File: config.mk
export PLATFORM = ihp-sg13g2
export DESIGN_NAME = spatz_vrf_wr_arbiter
export DESIGN_NICKNAME = d
export VERILOG_FILES = /design/src/rtl/spatz_pkg.sv /design/src/rtl/spatz_vrf_wr_bank_slot.sv /design/src/rtl/spatz_vrf_wr_arbiter.sv
export SDC_FILE = /design/constraint.sdc
export NUM_CORES = 1
export LEC_CHECK = 0
export BUFFER_PORTS_ARGS = -buffer_cell sg13g2_buf_1
export CELL_PAD_IN_SITES_DETAIL_PLACEMENT = 0
export CELL_PAD_IN_SITES_GLOBAL_PLACEMENT = 1
export CORE_UTILIZATION = 44
export DETAILED_ROUTE_END_ITERATION = 8
export PLACE_DENSITY = 0.89
export SYNTH_ARGS = -nofsm -noshare
export SYNTH_HDL_FRONTEND = slang
export SYNTH_SLANG_ARGS = --single-unit
File: constraint.sdc
create_clock -name clk_i -period 8.5 [get_ports clk_i]
set_input_delay 0.85 -clock clk_i [delete_from_list [all_inputs] [get_ports clk_i]]
set_output_delay 0.85 -clock clk_i [all_outputs]
set_load 0.01 [all_outputs]
File: src/rtl/spatz_pkg.sv
// Shared VRF types and write-requester indices for the Spatz vector register file write path.
package spatz_pkg;

  localparam int unsigned VRegAddrWidth = 10;
  localparam int unsigned VRegDataWidth = 32;
  localparam int unsigned VRegBeWidth   = VRegDataWidth / 8;

  typedef logic [VRegAddrWidth-1:0] vreg_addr_t;
  typedef logic [VRegDataWidth-1:0] vreg_data_t;
  typedef logic [VRegBeWidth-1:0]   vreg_be_t;

  // Write requester indices; a lower index has higher base priority.
  localparam int unsigned VFU_VD_WD  = 0;
  localparam int unsigned VLSU_VD_WD = 1;
  localparam int unsigned VSLD_VD_WD = 2;

  typedef struct packed {
    vreg_addr_t addr;
    vreg_data_t data;
    vreg_be_t   be;
  } vrf_wr_req_t;

endpackage

File: src/rtl/spatz_vrf_wr_bank_slot.sv
// Single-entry output register for one VRF bank write port with a valid/ready handshake.
module spatz_vrf_wr_bank_slot
  import spatz_pkg::*;
#(
  parameter int unsigned SrcW = 2
) (
  input  logic            clk_i,
  input  logic            rst_i,
  input  logic            load,
  input  vrf_wr_req_t     load_req,
  input  logic [SrcW-1:0] load_src,
  input  logic            bank_ready,
  output logic            free,
  output logic            we,
  output vreg_addr_t      waddr,
  output vreg_data_t      wdata,
  output vreg_be_t        wbe,
  output logic [SrcW-1:0] src
);

  logic            valid_q;
  vrf_wr_req_t     req_q;
  logic [SrcW-1:0] src_q;

  // NOTE: sequential state is written with non-blocking '<=' so every flop samples pre-edge values.
  // NOTE: the payload is reset as well, because the bank-facing outputs must read zero out of reset.
  always_ff @(posedge clk_i or posedge rst_i) begin
    if (rst_i) begin
      valid_q <= 1'b0;
      req_q   <= '0;
      src_q   <= '0;
    end else begin
      // A load in the same cycle as a drain keeps the slot occupied.
      if (load) begin
        valid_q <= 1'b1;
      end else if (bank_ready) begin
        valid_q <= 1'b0;
      end
      if (load) begin
        req_q <= load_req;
        src_q <= load_src;
      end
    end
  end

  assign free  = !valid_q || bank_ready;
  assign we    = valid_q;
  assign waddr = req_q.addr;
  assign wdata = req_q.data;
  assign wbe   = req_q.be;
  assign src   = src_q;

endmodule

File: src/rtl/spatz_vrf_wr_arbiter.sv
// Per-bank write arbiter for the banked VRF: fixed priority with optional starvation boosting
// (enabled by defining SPATZ_VRF_WR_ARB_STARVE_EN) and one registered slot per bank.
module spatz_vrf_wr_arbiter
  import spatz_pkg::*;
#(
  parameter int unsigned NrReq       = 3,
  parameter int unsigned NrBanks     = 4,
  parameter int unsigned BankLsb     = 0,
  parameter int unsigned StarveLimit = 4
) (
  input  logic                                        clk_i,
  input  logic                                        rst_i,
  input  logic       [NrReq-1:0]                      req_valid_i,
  output logic       [NrReq-1:0]                      req_ready_o,
  input  vreg_addr_t [NrReq-1:0]                      req_addr_i,
  input  vreg_data_t [NrReq-1:0]                      req_data_i,
  input  vreg_be_t   [NrReq-1:0]                      req_be_i,
  output logic       [NrBanks-1:0]                    bank_we_o,
  input  logic       [NrBanks-1:0]                    bank_ready_i,
  output vreg_addr_t [NrBanks-1:0]                    bank_waddr_o,
  output vreg_data_t [NrBanks-1:0]                    bank_wdata_o,
  output vreg_be_t   [NrBanks-1:0]                    bank_wbe_o,
  output logic       [NrBanks-1:0][$clog2(NrReq)-1:0] bank_src_o,
  output logic       [NrReq-1:0]                      starve_o
);

  localparam int unsigned BankW = $clog2(NrBanks);
  localparam int unsigned SrcW  = $clog2(NrReq);

  logic        [NrReq-1:0]              boosted;
  logic        [NrBanks-1:0][NrReq-1:0] cand;
  logic        [NrBanks-1:0]            slot_free;
  logic        [NrBanks-1:0]            load;
  logic        [NrBanks-1:0][SrcW-1:0]  win_idx;
  vrf_wr_req_t [NrBanks-1:0]            load_req;

  // NOTE: combinational logic uses blocking '=' and gives every output a default first, so no latch is inferred.
  always_comb begin
    cand        = '0;
    load        = '0;
    win_idx     = '0;
    load_req    = '0;
    req_ready_o = '0;
    for (int b = 0; b < int'(NrBanks); b++) begin
      for (int r = 0; r < int'(NrReq); r++) begin
        cand[b][r] = req_valid_i[r] && (req_addr_i[r][BankLsb +: BankW] == BankW'(b));
      end
      // Scan downwards so the lowest index wins; the boosted pass overrides the plain pass.
      for (int r = int'(NrReq) - 1; r >= 0; r--) begin
        if (cand[b][r] && !boosted[r]) win_idx[b] = SrcW'(r);
      end
      for (int r = int'(NrReq) - 1; r >= 0; r--) begin
        if (cand[b][r] && boosted[r]) win_idx[b] = SrcW'(r);
      end
      load[b]     = (|cand[b]) && slot_free[b] && !rst_i;
      load_req[b] = '{addr: req_addr_i[win_idx[b]],
                      data: req_data_i[win_idx[b]],
                      be:   req_be_i[win_idx[b]]};
      if (load[b]) req_ready_o[win_idx[b]] = 1'b1;
    end
  end

`ifdef SPATZ_VRF_WR_ARB_STARVE_EN
  localparam int unsigned CntW = $clog2(StarveLimit + 1);

  logic [NrReq-1:0][CntW-1:0] starve_cnt;

  always_ff @(posedge clk_i or posedge rst_i) begin
    if (rst_i) begin
      starve_cnt <= '0;
    end else begin
      for (int r = 0; r < int'(NrReq); r++) begin
        if (!req_valid_i[r] || req_ready_o[r]) begin
          starve_cnt[r] <= '0;
        end else if (starve_cnt[r] != CntW'(StarveLimit)) begin
          starve_cnt[r] <= starve_cnt[r] + CntW'(1);
        end
      end
    end
  end

  always_comb begin
    boosted = '0;
    for (int r = 0; r < int'(NrReq); r++) begin
      boosted[r] = (starve_cnt[r] == CntW'(StarveLimit));
    end
  end
`else
  assign boosted = '0;
`endif

  assign starve_o = boosted;

  for (genvar b = 0; b < int'(NrBanks); b++) begin : g_slot
    spatz_vrf_wr_bank_slot #(
      .SrcW (SrcW)
    ) i_slot (
      .clk_i      (clk_i),
      .rst_i      (rst_i),
      .load       (load[b]),
      .load_req   (load_req[b]),
      .load_src   (win_idx[b]),
      .bank_ready (bank_ready_i[b]),
      .free       (slot_free[b]),
      .we         (bank_we_o[b]),
      .waddr      (bank_waddr_o[b]),
      .wdata      (bank_wdata_o[b]),
      .wbe        (bank_wbe_o[b]),
      .src        (bank_src_o[b])
    );
  end

endmodule

==> results of run 1 <==
-- report_power, final --
group          switching [uW]  internal [uW]
Clock                     302            561
Sequential               75.6           1500
Combinational             274            166
Total                     652           2230
-- worst max-delay path: stages --
cell and delay, ns:
buf_1 0.10, inv_2 0.11, and2_1 0.17, buf_1 0.15
buf_1 0.19, nand3_1 0.16, nand4_1 0.10, buf_1 0.11
-- sequential cells by signal, summed over array words and instances (netlist names) --
signal,flops
g_slot.i_slot.we,4
g_slot.i_slot.wbe,16
g_slot.i_slot.src,8
g_slot.i_slot.waddr,40
g_slot.i_slot.wdata,128
-- layer usage --
| metal | GRT usage | share of wire | vias to the layer above |
|---|---|---|---|
| Metal5 | 0 | 0.00019 | - |
| Metal3 | 0.204 | 0.46 | 529 |
| Metal4 | 0.00824 | 0.064 | 4 |
| Metal1 | - | - | 5479 |
| Metal2 | 0.301 | 0.48 | 5400 |
-- synth_stat cells --
| master | count | share of area |
|---|---|---|
| nor4_2 | 2 | 0.0022 |
| buf_1 | 54 | 0.020 |
| buf_8 | 12 | 0.014 |
| nand3b_1 | 3 | 0.0019 |
| mux4_1 | 1 | 0.0019 |
| and2_1 | 13 | 0.0060 |
| a21oi_2 | 1 | 0.00074 |
| nand2_1 | 98 | 0.036 |
| nand2b_1 | 8 | 0.0037 |
| nor2b_2 | 2 | 0.0013 |
| nor3_1 | 1 | 0.00046 |
| a21o_1 | 89 | 0.058 |
| or2_1 | 4 | 0.0019 |
| a22oi_1 | 223 | 0.12 |
| buf_16 | 4 | 0.0093 |
| tielo | 1 | 0.00037 |
| and4_1 | 2 | 0.0015 |
| inv_2 | 1 | 0.00037 |
| a21oi_1 | 51 | 0.024 |
| nand4_1 | 2 | 0.0011 |
| inv_1 | 137 | 0.038 |
| nor2_2 | 2 | 0.0011 |
| nor2_1 | 53 | 0.020 |
| o21ai_1 | 226 | 0.10 |
| and3_1 | 2 | 0.0013 |
| nand3_1 | 1 | 0.00046 |
| buf_4 | 19 | 0.014 |
| and3_2 | 2 | 0.0013 |
| dfrbpq_1 | 196 | 0.49 |
| nor2b_1 | 5 | 0.0023 |
| buf_2 | 35 | 0.016 |
| or4_1 | 1 | 0.00074 |
-- logic make-up after synthesis --
kind of cell	count (synthesis)
compound gates	590
other cells	1
buf+inv	262
flops	196
mux	1
simple gates	201
-- worst paths after layout --
kind                                                 from                   endpoint  slack (ns)  cells past startpoint
worst max-delay path                                rst_i             req_ready_o[1]        5.72                      8
worst min-delay path            g_slot[2].i_slot.waddr[0]  g_slot[2].i_slot.waddr[0]        0.27                      1
worst max register to register        g_slot[0].i_slot.we  g_slot[0].i_slot.wdata[9]        6.55                      9
worst min register to register  g_slot[2].i_slot.waddr[0]  g_slot[2].i_slot.waddr[0]        0.27                      1
max in group asynchronous                           rst_i  g_slot[3].i_slot.waddr[9]        6.46                      7
min in group asynchronous                           rst_i    g_slot[2].i_slot.src[1]        0.81                      2
-- final cells by class --
| type | instances | area [um2] | share of cell area |
|---|---|---|---|
| inverters | 138 | 753 | 0.0321 |
| flip-flops and latches | 196 | 9600 | 0.410 |
| tie cells | 3 | 21.8 | 0.000929 |
| clock buffers | 49 | 1500 | 0.0642 |
| clock inverters | 4 | 21.8 | 0.000929 |
| multi-input cells | 792 | 7750 | 0.331 |
| repair buffers | 521 | 3780 | 0.161 |
-- stage by stage --
| step | instance area [um2] | utilization | hold WS, ns | std cells | setup WS [ns] |
|---|---|---|---|---|---|
| 2_1_floorplan | 19600 | - | 0.276 | 1253 | 4.36 |
| 3_3_place_gp | 21900 | 0.501 | 0.262 | 1650 | 5.74 |
| 3_5_place_dp | 21900 | 0.501 | 0.263 | 1650 | 5.71 |
| 4_1_cts | 23400 | 0.536 | 0.273 | 1703 | 5.71 |
| 5_1_grt | 23400 | 0.536 | 0.290 | 1703 | 5.60 |
| 6_report | 23400 | 0.536 | 0.271 | 1703 | 5.72 |
==> impl_metrics.toml, run 1 <==
[status]
outcome = "finished, violations left"
violations = "max-fanout violations"

[detailed_routing]
wl_metal4_um = 3750
wl_per_cell_um = 34.5
metal2Wirelength_um = 27900
dr_wl_metal3_um = 27100
vias_per_cell = 6.70
routed_wl_um = 58700
drc_errors = 0
ant_nets = 0
first_pass_iters = 5
drtIter0Drc = 960
via_count = 11400

[global_routing]
grt_pass1_wl_um = 87800
antenna_found_initial = 0
grt-ovfl-total = 0
grt_use_total = 0.125
grt_pass1_vias = 11500
grt_max_degree = 17

[cts]
h-tree-depth = 5
cts_buffer_depth = 3
postCtsSetupRepairBufs = 0
cts_tree = "built"
post_cts_resized = 0
cts_made_buffers = 49
path_clk_slew_ns = 0.03
clock_sinks = 196
root_buffer = "buf_8"
hold_buffers = 0
clk_latency_ns = 0.38

[logic_synthesis]
synth_compound_area_frac = 0.311
yosysSeqAreaShare = 0.491
ys_ff_latch = 196
muxShareOfSynthArea = 0.00195
synthXorXnorAreaFrac = 0
synth_comb_area_leader = "compound AO/OA/AOI/OAI gates"
syn_inst = 1251
yosys.area_share.simple = 0.0834
syn_area_um2 = 19600
synthDistinctLibCells = 32
avgSynthCellArea_um2 = 15.6
yosysWarnings = 1

[die]
num_rows = 55
die-area_um2 = 60500
start_util = 0.448
io-pin-count = 349
die_y_um = 246
core-area_um2 = 43700
die_x_um = 246
taps = 0

[critical_path]
cp.arrival_ns = 1.93
end_kind = "output pin"
cp_data_required_time_ns = 7.65
crit_fanout = 8
startpoint_type = "input pin"
critPathKind = "input pin to output pin"

[timing]
finalCritPeriodShare = 0.328
tightestPinTransition_ns = 0.390
slew_headroom = 0.844
setup_tns_ns = 0
drv_slew = 0
skew_ns = 0.00690
max_clock_freq_mhz = 359
rsz0062_at_grt = "false"
drv_fanout = 1
fin_crit_ns = 2.78
final-hold-violation-count = 0
setup_viol = 0

[finish]
final_common_cell = "buf_1"
most-common-layout-cells = "buf_1, o21ai_1, a22oi_1"
drive_gt1_frac = 0.0346
final_nets = 1848
area_growth_syn_to_layout_pct = 19.8
diodes = 0
nFillCells = 2529

[place]
gp_congestion = 0.580
portBuffers = 345
hpwl_um = 47700

[job]
cap_violations = 0

[power]
vdd_ir_drop_max_mv = 2.75
power_leakage_uw = 1.38
p_total_uw = 2880
power_density_nw_per_um2 = 123

[worst_hold_path]
hold_path.class = "register to register"
Power figures use the tool's default switching activity.
==> run 2: changes to the inputs <==
--- a/config.mk
+++ b/config.mk
@@ -8,9 +8,9 @@
 export BUFFER_PORTS_ARGS = -buffer_cell sg13g2_buf_1
 export CELL_PAD_IN_SITES_DETAIL_PLACEMENT = 0
 export CELL_PAD_IN_SITES_GLOBAL_PLACEMENT = 1
-export CORE_UTILIZATION = 44
+export CORE_UTILIZATION = 41
 export DETAILED_ROUTE_END_ITERATION = 8
-export PLACE_DENSITY = 0.89
+export PLACE_DENSITY = 0.84
 export SYNTH_ARGS = -nofsm -noshare
 export SYNTH_HDL_FRONTEND = slang
 export SYNTH_SLANG_ARGS = --single-unit
==> constraint.sdc (replaced) <==
create_clock -name clk_i -period 2.65 [get_ports clk_i]
set_input_delay 0.265 -clock clk_i [delete_from_list [all_inputs] [get_ports clk_i]]
set_output_delay 0.265 -clock clk_i [all_outputs]
set_load 0.01 [all_outputs]
==> impl_metrics.toml, run 2 (synthesized netlist as in run 1, its figures left out) <==
[detailed_routing]
vias_per_cell = 6.64
metal2Wirelength_um = 28800
routed_wl_um = 59600
via_count = 11400
ant_nets = 0
drc_errors = 0
first_pass_iters = 5
wl_per_cell_um = 34.9
dr_wl_metal3_um = 28100
drtIter0Drc = 761
wl_metal4_um = 2640

[critical_path]
crit_family = "simple AND/OR/NAND/NOR gates"
path_buf_inv = 4
crit_top_cell = "buf_1"
startpoint_type = "input pin"
cp_slowest_stage_delay_ns = 0.51
crit_fanout = 8
r2r-end = "g_slot[1].i_slot.wdata[10]"
r2r-start = "g_slot[1].i_slot.we"
cpMaxStageDelayCell = "nor4_2"
cp_data_required_time_ns = 2.38
r2r_slack_ns = 0.93
cp_cell_sequence = "buf_1 > inv_4 > buf_1 > nand2_1 > nor4_2 > or4_1 > buf_1"
critPathKind = "input pin to output pin"
r2r_cells = 8
end_kind = "output pin"
path_depth = 7
cp.arrival_ns = 1.68

[finish]
nFillCells = 2787
seqCellArea_um2 = 9600
instances_no_fill = 1709
post-route-util = 0.501
drive_gt1_frac = 0.0386
area_growth_syn_to_layout_pct = 20.2
largest_reg_flops = 128
final_common_cell = "buf_1"
most-common-layout-cells = "buf_1, o21ai_1, a22oi_1"
multi_input_area_um2 = 7750
diodes = 0
final_nets = 1854

[cts]
hold_buffers = 0
cts_tree = "built"
post_cts_resized = 0
cts_buffer_depth = 3
postCtsSetupRepairBufs = 0
clock_sinks = 196
cts_made_buffers = 49
h-tree-depth = 5
clk_latency_ns = 0.38
root_buffer = "buf_8"
path_clk_slew_ns = 0.03

[global_routing]
grt_pass1_vias = 11400
antenna_found_initial = 0
grt-ovfl-total = 0
grt_use_total = 0.119
grt_pass1_wl_um = 87700
grt_max_degree = 17

[power]
p_seq_frac = 0.549
power.switching_uw = 2100
swShare = 0.226
power_leakage_uw = 1.58
vdd_ir_drop_max_mv = 7.94
p_total_uw = 9260
power_density_nw_per_um2 = 394
clock_power_share = 0.299
combinationalPowerShare = 0.152
intPower_uw = 7160

[timing]
max_clock_freq_mhz = 515
finalCritPeriodShare = 0.732
tightestPinTransition_ns = 0.575
final-hold-violation-count = 0
setup_viol = 0
timing.hold.ws_ns = 0.0966
drv_fanout = 1
fin_crit_ns = 1.94
slew_headroom = 0.770
rsz0062_at_grt = "false"
drv_slew = 0
skew_ns = 0.0136
setup_tns_ns = 0

[die]
die_y_um = 253
die-area_um2 = 64200
num_rows = 57
die_x_um = 253
io-pin-count = 349
start_util = 0.417
taps = 0
core-area_um2 = 47000

[place]
portBuffers = 345
gp_congestion = 0.575
dpl.cell_count = 1656
hpwl_um = 48000

[worst_hold_path]
hold_start = "bank_ready_i[2]"
hold_path_end = "g_slot[2].i_slot.we"
whs_path_depth = 3
hold_path.class = "input pin to register"

[status]
outcome = "finished, violations left"
violations = "max-fanout violations"

[job]
cap_violations = 0
[run 2: cell count changes in the layout (fill, tap and decap cells not counted), sizes merged]
cell  change
buf       +6
[run 2: layer usage]
metal	global-route usage	vias to the layer above	share of wire
Metal5	0	-	0.00042
Metal4	0.00284	8	0.044
Metal3	0.200	442	0.47
Metal2	0.282	5431	0.48
Metal1	-	5471	-
[run 2: cell type report]
cell class                      count  area share
Clock buffer                       49      0.0640
Clock inverter                      4    0.000926
Inverter                          138      0.0322
Multi-Input combinational cell    792       0.330
Sequential cell                   196       0.408
Tie cell                            3    0.000926
Timing Repair Buffer              527       0.164
[run 2: worst max path at each step]
stage | start | endpoint | slack (ns)
floorplan | rst_i | req_ready_o[2] | 0.50
global placement | req_addr_i[1] | g_slot[1].i_slot.wdata[10] | 0.71
detailed placement | rst_i | g_slot[3].i_slot.wdata[4] | 0.66
CTS | g_slot[3].i_slot.we | req_ready_o[2] | 0.72
global route | rst_i | req_ready_o[2] | 0.60
finish | rst_i | req_ready_o[2] | 0.71
[run 2: worst reg2reg max path: stages (launching register included)]
cell	delay, ns
dfrbpq_1	0.18
nor2b_1	0.09
nor2_1	0.17
buf_1	0.28
buf_1	0.25
buf_1	0.21
buf_1	0.21
a22oi_1	0.14
o21ai_1	0.06
[run 2: power by group through the flow]
stage               Sequential [uW]  Clock, uW  Combinational [uW]
floorplan                      5170          0                 598
detailed placement             5110          0                1410
global route                   5130       2910                1560
finish                         5080       2770                1410
CTS                            5080       2780                1420
global placement               5100          0                1400
[run 2: through the flow]
step,setup slack [ns],instance area [um2]
after floorplan,0.498,19600
after global placement,0.706,22000
after detailed placement,0.656,22000
after CTS,0.721,23500
after global routing,0.598,23500
final,0.709,23500
==> run 3: changes to the inputs <==
--- a/config.mk
+++ b/config.mk
@@ -5,6 +5,7 @@
 export SDC_FILE = /design/constraint.sdc
 export NUM_CORES = 1
 export LEC_CHECK = 0
+export ABC_AREA = 1
 export BUFFER_PORTS_ARGS = -buffer_cell sg13g2_buf_1
 export CELL_PAD_IN_SITES_DETAIL_PLACEMENT = 0
 export CELL_PAD_IN_SITES_GLOBAL_PLACEMENT = 1
==> constraint.sdc (replaced) <==
create_clock -name clk_i -period 2 [get_ports clk_i]
set_input_delay 0.2 -clock clk_i [delete_from_list [all_inputs] [get_ports clk_i]]
set_output_delay 0.2 -clock clk_i [all_outputs]
set_load 0.01 [all_outputs]
==> impl_metrics.toml, run 3 <==
[timing]
setup_tns_ns = 0
final-hold-violation-count = 0
drv_slew = 0
fin_crit_ns = 1.62
max_clock_freq_mhz = 619
slew_headroom = 0.817
finalCritPeriodShare = 0.808
skew_ns = 0.00785
drv_fanout = 1
setup_viol = 0
rsz0062_at_grt = "false"
tightestPinTransition_ns = 0.458

[finish]
final_nets = 2524
largest_reg_flops = 128
final_common_cell = "nand2_1"
most-common-layout-cells = "nand2_1, buf_1, nand3_1"
fin_area_um2 = 27900
diodes = 0
drive_gt1_frac = 0.0513
area_growth_syn_to_layout_pct = 18.7

[place]
portBuffers = 345
hpwl_um = 60800
gp_congestion = 0.574
dpl_cell_area_um2 = 26300

[critical_path]
startpoint_type = "input pin"
r2r_cells = 9
cp.arrival_ns = 1.42
crit_fanout = 6
r2r-start = "g_slot[0].i_slot.we"
cp_data_required_time_ns = 1.80
end_kind = "output pin"
setup.worst_path.start = "req_addr_i[20]"
critPathKind = "input pin to output pin"

[status]
outcome = "finished, violations left"
violations = "max-fanout violations"

[worst_hold_path]
hold_start = "bank_ready_i[2]"
whs_path_depth = 3
hold_path.class = "input pin to register"

[cts]
hold_buffers = 2
postCtsSetupRepairBufs = 0
path_clk_slew_ns = 0.03
clock_sinks = 196
clk_latency_ns = 0.38
post_cts_resized = 0
cts_tree = "built"
h-tree-depth = 5
cts_buffer_depth = 3
cts_made_buffers = 49
root_buffer = "buf_8"

[job]
cap_violations = 0

[global_routing]
grt_use_total = 0.128
grt-ovfl-total = 0
antenna_found_initial = 0
grt_max_degree = 17
grt_pass1_wl_um = 110000
grt_pass1_vias = 14400

[detailed_routing]
metal2Wirelength_um = 36700
routed_wl_um = 74900
drc_errors = 0
via_count = 14400
first_pass_iters = 5
vias_per_cell = 6.04
wl_per_cell_um = 31.5
wl_metal4_um = 4470
ant_nets = 0
dr_wl_metal3_um = 33600
drtIter0Drc = 1152

[logic_synthesis]
synth_flop_cell = "dfrbpq_1"
yosysSeqAreaShare = 0.409
ys_ff_latch = 196
netlist.area_leader.share = 0.409
yosys-top-cells-area = "dfrbpq_1, nand2_1, nand3_1, nor2_1, nor3_1"
syn_area_um2 = 23500
synthDistinctLibCells = 25
synth_top_area_cell = "dfrbpq_1"
avgSynthCellArea_um2 = 12.6
syn_inst = 1871
synthTopCellsByCount = "nand2_1, nand3_1, dfrbpq_1, nor2_1, nor3_1"
yosysWarnings = 1
yosysMostFrequentCell = "nand2_1"

[power]
power_density_nw_per_um2 = 455
power_leakage_uw = 1.87
vdd_ir_drop_max_mv = 10.3

[die]
core-area_um2 = 56000
die-area_um2 = 75200
io-pin-count = 349
num_rows = 62
die_y_um = 274
taps = 0
start_util = 0.419
die_x_um = 274
[run 3: changes by cell type after synthesis, moves of 81 or more]
cell	previous run	this run
nand2_1	98	714
nor3_1	1	133
a22oi_1	223	0
nor2_1	53	196
o21ai_1	226	6
nand3_1	1	369
a21o_1	89	8
inv_1	137	21
[run 3: metrics by stage]
stage	setup slack [ns]	std cells	power, uW	util	hold slack, ns
6_report	0.384	2379	12700	0.498	0.0515
5_1_grt	0.197	2379	13200	0.498	0.0170
4_1_cts	0.320	2379	12700	0.498	0.0130
3_5_place_dp	0.314	2324	9050	0.470	0.265
3_3_place_gp	0.269	2324	9010	0.470	0.264
2_1_floorplan	0.300	1873	7910	-	0.274
[run 3: worst max-delay path, cell delays in order]
cell and delay (ns):
buf_1 0.08, inv_1 0.06, nand3_1 0.25, nand3b_1 0.42, nand2b_1 0.21, nand3_1 0.09, buf_1 0.10
[run 3: metal layers]
layer | share of wire | track usage
Metal5 | 0.0020 | 0.000453
Metal2 | 0.49 | 0.307
Metal4 | 0.060 | 0.00854
Metal3 | 0.45 | 0.206
[run 3: final timing paths]
kind	slack [ns]	to
setup / recovery	0.38	req_ready_o[2]
hold / removal	0.05	g_slot[2].i_slot.we
setup reg to reg	0.61	g_slot[0].i_slot.wdata[28]
hold reg to reg	0.27	g_slot[2].i_slot.waddr[0]
max in group asynchronous	0.91	g_slot[1].i_slot.wdata[18]
min in group asynchronous	0.09	g_slot[1].i_slot.src[1]
[run 3: cells by family after synthesis]
kind of cell / Yosys count / share of synthesized area
other cells: 1 / 0.000309
buf+inv: 191 / 0.0834
flops: 196 / 0.409
compound gates: 17 / 0.00780
simple gates: 1466 / 0.500
[run 3: cell type report]
type                       instances  area [um2]
sequential                       196        9600
fill                            3488       28200
tie                                3        21.8
multi-input combinational       1483       11900
inverter                          26         163
timing repair buffer             618        4640
clock inverter                     4        21.8
clock buffer                      49        1500
[run 3: where the power goes]
part	switching [uW]	total, uW	internal, uW
Clock	1300	3690	2380
Sequential	337	6780	6440
Combinational	1400	2210	810
Total	3040	12700	9640
